===== config.mk =====
export PLATFORM = ihp-sg13g2
export DESIGN_NAME = fetch_unit
export DESIGN_NICKNAME = d
export VERILOG_FILES = /design/src/rtl/fetch_pkg.sv /design/src/rtl/fetch_buf.sv /design/src/rtl/fetch_unit.sv
export SDC_FILE = /design/constraint.sdc
export NUM_CORES = 1
export LEC_CHECK = 0
export BUFFER_PORTS_ARGS = -buffer_cell sg13g2_buf_4
export CORE_AREA = 18 18 189 192
export DETAILED_ROUTE_END_ITERATION = 10
export DIE_AREA = 0 0 207 210
export MAX_ROUTING_LAYER = Metal4
export PLACE_DENSITY_LB_ADDON = 0.1
export SLEW_MARGIN = 20
export SYNTH_ARGS = -nofsm -noshare
export SYNTH_HDL_FRONTEND = slang
export SYNTH_SLANG_ARGS = --single-unit

===== constraint.sdc =====
create_clock -name clk -period 2.9 [get_ports clk]
set_input_delay 0.29 -clock clk [delete_from_list [all_inputs] [get_ports clk]]
set_output_delay 0.29 -clock clk [all_outputs]
set_load 0.02 [all_outputs]

===== src/rtl/fetch_pkg.sv =====
// Shared fetch-stage types and RV32 opcode constants (shared with the control decoder).
package fetch_pkg;

    typedef enum logic [1:0] {
        BOOT  = 2'd0,
        FETCH = 2'd1,
        FLUSH = 2'd2
    } fetch_state_t;

    typedef struct packed {
        logic [31:0] pc;
        logic [31:0] instr;
    } fetch_entry_t;

    localparam logic [31:0] NOP_INSTR = 32'h0000_0013;

    localparam logic [6:0] OP_RTYPE  = 7'b0110011;
    localparam logic [6:0] OP_LOAD   = 7'b0000011;
    localparam logic [6:0] OP_STORE  = 7'b0100011;
    localparam logic [6:0] OP_BRANCH = 7'b1100011;

    function automatic logic [31:0] word_align(input logic [31:0] addr);
        return addr & 32'hFFFF_FFFC;
    endfunction

endpackage


===== src/rtl/fetch_buf.sv =====
// Two-entry in-order FIFO of fetched {pc, instr} pairs; flush empties it in one cycle.
module fetch_buf
    import fetch_pkg::*;
(
    input  logic         clk,
    input  logic         rst_n,
    input  logic         i_push,
    input  fetch_entry_t i_push_data,
    input  logic         i_pop,
    input  logic         i_flush,
    output fetch_entry_t o_head,
    output logic [1:0]   o_count
);

    fetch_entry_t r_mem [2];
    logic         r_wr_ptr;
    logic         r_rd_ptr;
    logic [1:0]   r_count;
    logic         w_do_push;
    logic         w_do_pop;

    assign w_do_pop  = i_pop && (r_count != 2'd0);
    // A full buffer still takes a push when the head leaves in the same cycle.
    assign w_do_push = i_push && ((r_count != 2'd2) || w_do_pop);

    always_ff @(posedge clk or negedge rst_n) begin
        if (!rst_n) begin
            r_wr_ptr <= 1'b0;
            r_rd_ptr <= 1'b0;
            r_count  <= '0;
        end else if (i_flush) begin
            r_wr_ptr <= 1'b0;
            r_rd_ptr <= 1'b0;
            r_count  <= '0;
        end else begin
            if (w_do_push) r_wr_ptr <= ~r_wr_ptr;
            if (w_do_pop)  r_rd_ptr <= ~r_rd_ptr;
            r_count <= r_count + {1'b0, w_do_push} - {1'b0, w_do_pop};
        end
    end

    always_ff @(posedge clk) begin
        if (w_do_push && !i_flush) r_mem[r_wr_ptr] <= i_push_data;
    end

    assign o_head  = r_mem[r_rd_ptr];
    assign o_count = r_count;

endmodule


===== src/rtl/fetch_unit.sv =====
// Instruction fetch stage: credit-limited requests, in-order response buffer, redirect flush.
// Optional FETCH_MISALIGN_CHECK_EN enables the sticky misaligned-redirect flag.
module fetch_unit
    import fetch_pkg::*;
#(
    parameter logic [31:0] RESET_PC = 32'h0000_0000
) (
    input  logic        clk,
    input  logic        rst_n,
    output logic        imem_req_valid,
    input  logic        imem_req_ready,
    output logic [31:0] imem_req_addr,
    input  logic        imem_rsp_valid,
    input  logic [31:0] imem_rsp_data,
    input  logic        redirect_valid,
    input  logic [31:0] redirect_pc,
    output logic        id_valid,
    input  logic        id_ready,
    output logic [31:0] id_instr,
    output logic [31:0] id_pc,
    output logic [6:0]  id_opcode,
    output logic        misalign_err
);

    fetch_state_t r_state;
    fetch_state_t w_state_nxt;
    logic [31:0]  r_pc;
    logic [1:0]   r_outstanding;
    logic [1:0]   r_drop_cnt;
    logic [1:0]   w_drop_nxt;
    logic [1:0]   w_out_after_rsp;
    logic [1:0]   w_buf_count;
    logic         w_credit_ok;
    logic         w_accept;
    logic         w_push;
    logic         w_pop;
    logic [31:0]  w_rsp_pc;
    fetch_entry_t w_push_entry;
    fetch_entry_t w_buf_head;

    assign w_out_after_rsp = (imem_rsp_valid && (r_outstanding != 2'd0)) ?
                             (r_outstanding - 2'd1) : r_outstanding;
    assign w_credit_ok = ({1'b0, r_outstanding} + {1'b0, w_buf_count}) < 3'd2;
    assign w_accept    = imem_req_valid && imem_req_ready;

    // Outstanding requests in FETCH are consecutive words ending at r_pc-4,
    // so the oldest one (the one answering now) is recovered arithmetically.
    assign w_rsp_pc     = r_pc - {28'd0, r_outstanding, 2'b00};
    assign w_push_entry = '{pc: w_rsp_pc, instr: imem_rsp_data};

    always_ff @(posedge clk or negedge rst_n) begin
        if (!rst_n) r_state <= BOOT;
        else        r_state <= w_state_nxt;
    end

    always_comb begin
        w_state_nxt    = r_state;
        imem_req_valid = 1'b0;
        w_push         = 1'b0;
        w_drop_nxt     = r_drop_cnt;
        case (r_state)
            BOOT: begin
                w_state_nxt = FETCH;
            end
            FETCH: begin
                if (redirect_valid) begin
                    w_drop_nxt  = w_out_after_rsp;
                    w_state_nxt = (w_out_after_rsp != 2'd0) ? FLUSH : FETCH;
                end else begin
                    imem_req_valid = w_credit_ok;
                    w_push         = imem_rsp_valid;
                end
            end
            FLUSH: begin
                if (redirect_valid) begin
                    w_drop_nxt = w_out_after_rsp;
                end else begin
                    if (imem_rsp_valid && (r_drop_cnt != 2'd0)) w_drop_nxt = r_drop_cnt - 2'd1;
                    if (w_drop_nxt == 2'd0) w_state_nxt = FETCH;
                end
            end
            default: begin
                w_state_nxt = BOOT;
            end
        endcase
    end

    always_ff @(posedge clk or negedge rst_n) begin
        if (!rst_n) begin
            r_pc          <= RESET_PC;
            r_outstanding <= '0;
            r_drop_cnt    <= '0;
        end else begin
            if (redirect_valid)  r_pc <= word_align(redirect_pc);
            else if (w_accept)   r_pc <= r_pc + 32'd4;
            r_outstanding <= w_out_after_rsp + {1'b0, w_accept};
            r_drop_cnt    <= w_drop_nxt;
        end
    end

    assign imem_req_addr = r_pc;
    assign w_pop         = id_valid && id_ready;

    fetch_buf u_buf (
        .clk         (clk),
        .rst_n       (rst_n),
        .i_push      (w_push),
        .i_push_data (w_push_entry),
        .i_pop       (w_pop),
        .i_flush     (redirect_valid),
        .o_head      (w_buf_head),
        .o_count     (w_buf_count)
    );

    assign id_valid  = (w_buf_count != 2'd0);
    assign id_instr  = id_valid ? w_buf_head.instr : NOP_INSTR;
    assign id_pc     = id_valid ? w_buf_head.pc : '0;
    assign id_opcode = id_instr[6:0];

`ifdef FETCH_MISALIGN_CHECK_EN
    logic r_misalign;

    always_ff @(posedge clk or negedge rst_n) begin
        if (!rst_n)                                          r_misalign <= 1'b0;
        else if (redirect_valid && (redirect_pc[1:0] != 2'b00)) r_misalign <= 1'b1;
    end

    assign misalign_err = r_misalign;
`else
    assign misalign_err = 1'b0;
`endif

endmodule

# --- Word-level counts from Yosys, hierarchy flattened ---
# Memory sizes are Yosys's and may differ from the RTL's.
# Cells that the tools add are included.
classes:
  add_sub_neg: 8
  order_cmp: 1
  n_eq_ne: 6
  mux: 27
  bitwise: 2
  n_reduce_logical: 21
op_table:
  columns: ["cell", "n"]
  rows:
  - ["$mux 32", 4]
  - ["$add 32x3->32 const B", 1]
  - ["$sub 32x4->32", 1]
  - ["$mux 2", 11]
  - ["$reduce_bool 2->1", 8]
  - ["$mux 1", 10]
  - ["$ne 2x2->1 const B", 4]
  - ["$logic_and 1x1->1", 7]
  - ["$pmux 2 s3", 1]
  - ["$add 2x1->2", 2]
  - ["$logic_not 2->1", 2]
  - ["$pmux 2 s2", 1]
  - ["$sub 2x1->2 const B", 2]
  - ["$add 2x2->3", 1]
  - ["$lt 3x2->1 const B", 1]
  - ["$reduce_and 3->1", 1]
  - ["$eq 2x1->1 const B", 1]
  - ["$eq 2x2->1 const B", 1]
  - ["$not 1->1", 2]
  - ["$reduce_and 2->1", 1]
  - ["$sub 2x1->2", 1]
  - ["$logic_not 1->1", 1]
  - ["$logic_or 1x1->1", 1]
totals:
  ff_bits: 42
  ramBits: 128
  inputBits: 70
  output_inout_bits: 106
  word_cells: 73
  n_memories: 1
memory_table:
  columns: ["name", "depth", "width", "rd", "rd_clocked_by_memory_dff", "wr", "line", "source"]
  rows:
  - ["u_buf.r_mem", 2, 64, 1, 0, 1, "fetch_buf.sv:15", "fetch_entry_t r_mem [2];"]

# --- Depth between registers and ports, before layout ---
logic_depth:
  depth_word: 9
  mapped_depth: 9
  ltp_nobuf: 5

# --- Cells and area by module ---
# Synthesis repeated with hierarchy kept, for this count alone.
hier_totals:
  hier_cells: 844
  hier_area_um2: 16996.5
by_module_without_submodules:
  columns: ["module", "n_inst", "cells_per_inst", "area_each_um2", "seq_area_each_um2"]
  rows:
  - ["fetch_buf", 1, 370, 10688.6, 6466.5]
  - ["fetch_unit", 1, 474, 6307.8, 1763.6]

# --- Worst setup path after synthesis ---
# Ideal clock, no wire load.
synth_path:
  kind: "reg2reg"
  from: "register r_pc[4] (netlist: imem_req_addr[4])"
  to: "register r_pc[28] (netlist: imem_req_addr[28])"
  setup_time_ps: 120
  arrival_ps: 1223
  required_time_ps: 2780
  slack_ps: 1557
  path_stages_with_launch: 9
  n_path_buf: 3
  period_less_slack_ps: 1343
  cell_sequence: "dfrbpq_1 -> buf_8 -> nand4_1 -> buf_2 -> or4_1 -> or3_1 -> buf_4 -> or4_1 -> nand3_1"
synth_between:
  elab_chain_cells: 3
synth_rtl:
  columns: ["element", "line", "source"]
  rows:
  - ["start: declaration", "fetch_unit.sv:27", "logic [31:0] r_pc;"]
  - ["start signal: assignment", "fetch_unit.sv:94", "if (redirect_valid) r_pc <= word_align(redirect_pc);"]
  - ["start signal: assignment", "fetch_unit.sv:95", "else if (w_accept) r_pc <= r_pc + 32'd4;"]
  - ["$add 32x3->32", "fetch_unit.sv:95", null]
  - ["$mux 32", "fetch_unit.sv:95", null]
  - ["$mux 32", "fetch_unit.sv:94", null]
# Every way passes these cells. The select of a mux whose other input is x is not followed.
# A chain may end at the register's enable or synchronous reset.

# --- Worst setup path in the final report ---
layout_path:
  from: "register r_pc[17] (netlist: imem_req_addr[17])"
  to: "memory u_buf.r_mem[1][58] in the netlist's numbering"
layout_between:
  elab_chain_cells: 1
layout_rtl:
  columns: ["element", "line", "source"]
  rows:
  - ["$sub 32x4->32", "fetch_unit.sv:48", "assign w_rsp_pc = r_pc - {28'd0, r_outstanding, 2'b00};"]
  - ["end: declaration", "fetch_buf.sv:15", null]
# Every way passes these cells.

==> results.py <==
metrics = {
    "pwr": {
        "power.share.combinational_pct": 22.5,
        "leakage_nw": 608,
        "share_clk_of_total_power_pct": 25.9,
        "cellPowerDensity_mw_per_mm2": 422,
        "power.ir.vdd_worst_uv": 10900,
        "power.switching_w": 0.00223,
        "internal-power_w": 0.00698,
        "power.share.switching_pct": 24.2,
        "seq_power_share_pct": 51.6,
    },
    "placement": {
        "numPortBuffers": 168,
        "place_congestion": 0.676,
        "detailedPlacementHpwl_um": 27600,
        "preCtsSetupSlack_ns": 1.02,
        "dpl.cell_count": 1371,
    },
    "sta": {
        "skew_ns": 0.0214,
        "relative_slew_slack_pct": 75.5,
        "final_critical_path_setup_slack_ns": 0.974,
        "worst_pin_slew_ns": 0.615,
        "fmax_mhz": 519,
        "setup-tns-final_ns": 0,
        "fanout_violations": 1,
        "final_period_minus_worst_setup_slack_ns": 1.93,
        "slew_violations": 0,
        "final-hold-violation-count": 0,
        "rsz_0062_raised_after_global_routing": "no",
        "layout_worst_path_cycle_share_pct": 66.4,
        "setup-violations-final": 0,
    },
    "layout": {
        "drive_above_1_share_pct": 16.9,
        "final-instance-count-excl-fill": 1424,
        "layout.nets": 1492,
        "area.growth.synth_to_final_pct": 26.1,
        "num_antenna_cells": 0,
    },
    "route": {
        "routed-via-count": 8215,
        "drt_first_pass_iters": 5,
        "detail-route-antenna-nets": 0,
        "vias_per_cell": 5.77,
        "drt_iter0_markers": 445,
        "wl_per_cell_um": 24.7,
        "drc": 0,
        "wirelength_um": 35200,
    },
    "clocking": {
        "cts_tree": "done",
        "clk-insertion-delay-late_ns": 0.38,
        "cts.htree.levels": 5,
        "cts_setup_buffers": 0,
        "cts_root_buf": "sg13g2_buf_8",
        "tritoncts_num_sinks": 164,
        "cts.path.max_buffers": 3,
        "postCtsResizedCells": 0,
        "ctsHoldBuffers": 0,
        "tritoncts.num_buffers": 49,
        "cts.clk_slew.worst_paths_ns": 0.03,
    },
    "hold_path": {
        "min_path_cells": 3,
        "timing.hold.worst.class": "in -> reg",
    },
    "run_status": {
        "outcome": "finished, violations left",
        "failing_checks": "max-fanout violations",
    },
    "logic_synthesis": {
        "synth-seq-area-share_pct": 46.4,
        "syn_area_per_cell_um2": 16.0,
        "post-synth-top-count-cell": "sg13g2_dfrbpq_1",
        "yosys_warnings": 1,
        "synth.ff_latch_count": 164,
        "gate_count_of_the_mapped_netlist": 1083,
        "synth_top_cells_by_area": "sg13g2_dfrbpq_1 46%, sg13g2_mux2_1 7.1%, sg13g2_nand2_1 6.2%",
        "synth_area_leader_cell": "sg13g2_dfrbpq_1",
        "share_of_yosys_cell_area_claimed_by_the_top_area_cell_type_pct": 46.4,
        "leading_post_synthesis_cells_by_instance_count": "164 x sg13g2_dfrbpq_1, 149 x sg13g2_nand2_1, 79 x sg13g2_a21oi_1",
        "yosys.cell_types.count": 38,
        "synth_ff_type": "sg13g2_dfrbpq_1",
        "synth_area_mm2": 0.0173,
    },
    "setup_path": {
        "worstPathCellList": "nor4_2, nand3_1, nor4_2, buf_1, buf_1, buf_1, nand3b_1, nand4_1",
        "critical_path_cell_count": 8,
        "worstPathBufferInverterCount": 3,
        "crit_path_launch_type": "register",
        "critPathCaptureType": "register",
        "worstPathRequired_ns": 3.13,
        "timing.critical_path.max_delay_family": "simple AND/OR/NAND/NOR gates",
        "crit_path_max_fanout": 8,
        "r2r_cells": 8,
        "cp_common_cell": "sg13g2_buf_1",
        "cp_data_arrival_time_ns": 2.16,
        "worst_path_largest_cell_delay_ns": 0.39,
        "critical-path-slowest-cell": "sg13g2_nand3_1",
        "critical_path_class": "reg -> reg",
    },
    "global_routing": {
        "grt_pass1_wl_um": 54800,
        "vias_in_the_first_global_route": 8437,
        "grt_start_max_net_pins": 17,
        "antenna_found_initial": 0,
        "grt-ovfl-total": 0,
        "globalRouteTotalUtil_pct": 14.7,
    },
    "job": {
        "max_cap_viol_count": 0,
    },
    "floorplan": {
        "num_rows": 45,
        "chipWidth_um": 207,
        "die_height_um": 210,
        "initial_utilization_pct": 59.7,
        "io_pins": 176,
        "die-area_mm2": 0.0435,
        "inserted_tap_cell_count": 0,
        "core_mm2": 0.0290,
    },
}
## worst min-delay path, cell delays in order
cell and delay [ns]:
sg13g2_buf_4 0.06, sg13g2_inv_1 0.03, sg13g2_a21oi_1 0.05
## layout make-up
class | count | area (um^2)
repair buffers | 284 | 3300
multi-input cells | 760 | 7830
clock inverters | 4 | 21.8
fillers | 1279 | 7170
inverters | 34 | 187
clock buffers | 49 | 1500
flip-flops and latches | 164 | 8030
tie cells | 129 | 936
## cell families (layout without fill, tap and decap cells)
logic type,Yosys count,after routing,share of synthesized area [%]
AND/OR/NAND/NOR,496,496,26.8
AO/OA/AOI/OAI,180,180,10.0
flip-flops,164,164,46.4
buffers and inverters,157,371,8.24
multiplexers,68,68,7.13
XOR/XNOR,16,16,1.34
other,2,129,0.0839
## state kept, by name, indices dropped and copies added (netlist names)
register,cells
imem_req_addr,30
r_drop_cnt,2
r_outstanding,2
r_state,2
u_buf.o_count,2
u_buf.r_mem,124
u_buf.r_rd_ptr,1
u_buf.r_wr_ptr,1
## power groups by stage
stage	Sequential [W]	Combinational (W)	Clock [W]
after floorplan	0.00465	0.00150	0
after global placement	0.00474	0.00201	0
after detailed placement	0.00477	0.00206	0
after CTS	0.00475	0.00208	0.00240
after global routing	0.00483	0.00228	0.00252
final	0.00475	0.00207	0.00239
## layout by cell type (no fill, tap or decap), types with 2 or more instances in the layout
master,instances
sg13g2_a22oi_1,25
sg13g2_nand4_1,26
sg13g2_buf_2,3
sg13g2_dfrbpq_1,164
sg13g2_or2_1,14
sg13g2_or4_1,14
sg13g2_inv_1,37
sg13g2_nor3_2,2
sg13g2_or3_1,16
sg13g2_and2_1,10
sg13g2_nor3_1,10
sg13g2_mux2_1,68
sg13g2_nand3b_1,24
sg13g2_tiehi,124
sg13g2_nand3_1,68
sg13g2_nor2_1,41
sg13g2_a21oi_1,79
sg13g2_buf_4,168
sg13g2_a221oi_1,7
sg13g2_a21o_1,3
sg13g2_buf_8,34
sg13g2_nand2_1,149
sg13g2_tielo,5
sg13g2_nor4_1,18
sg13g2_o21ai_1,65
sg13g2_nor2b_2,2
sg13g2_nor2b_1,8
sg13g2_nor4_2,10
sg13g2_nor2_2,3
sg13g2_and3_1,3
sg13g2_and4_1,2
sg13g2_xnor2_1,15
sg13g2_buf_16,16
sg13g2_nand2b_1,75
sg13g2_buf_1,112
## stage by stage
stage          hold slack [ns]  cell area [um^2]  utilization [%]  power (W)
2_1_floorplan            0.263             18200                -    0.00615
3_3_place_gp             0.272             20300             70.0    0.00674
3_5_place_dp             0.276             20300             70.0    0.00682
4_1_cts                 0.0618             21800             75.3    0.00923
5_1_grt                0.00869             21800             75.3    0.00963
6_report                0.0746             21800             75.3    0.00921
## routing by layer
layer | global-route usage (%) | vias to the layer above | routed length (um)
Metal3 | 17.2 | 146 | 15900
Metal2 | 26.3 | 3684 | 18600
Metal5 | - | - | 0
Metal1 | - | 4385 | -
Metal4 | 0.0699 | 0 | 643
## path summary, 6_finish.rpt
kind                                               start                            end  slack (ns)
setup / recovery           imem_req_addr[17]$_DFFE_PN0P_   u_buf.r_mem[1][58]$_DFFE_PP_        0.97
hold / removal                            redirect_pc[3]   imem_req_addr[3]$_DFFE_PN0P_        0.07
setup reg to reg           imem_req_addr[17]$_DFFE_PN0P_   u_buf.r_mem[1][58]$_DFFE_PP_        0.97
hold reg to reg             u_buf.r_mem[1][41]$_DFFE_PP_   u_buf.r_mem[1][41]$_DFFE_PP_        0.28
max in group asynchronous                          rst_n  imem_req_addr[12]$_DFFE_PN0P_        2.26
min in group asynchronous                          rst_n  imem_req_addr[19]$_DFFE_PN0P_        0.13
(Power assumes the default switching activity.)
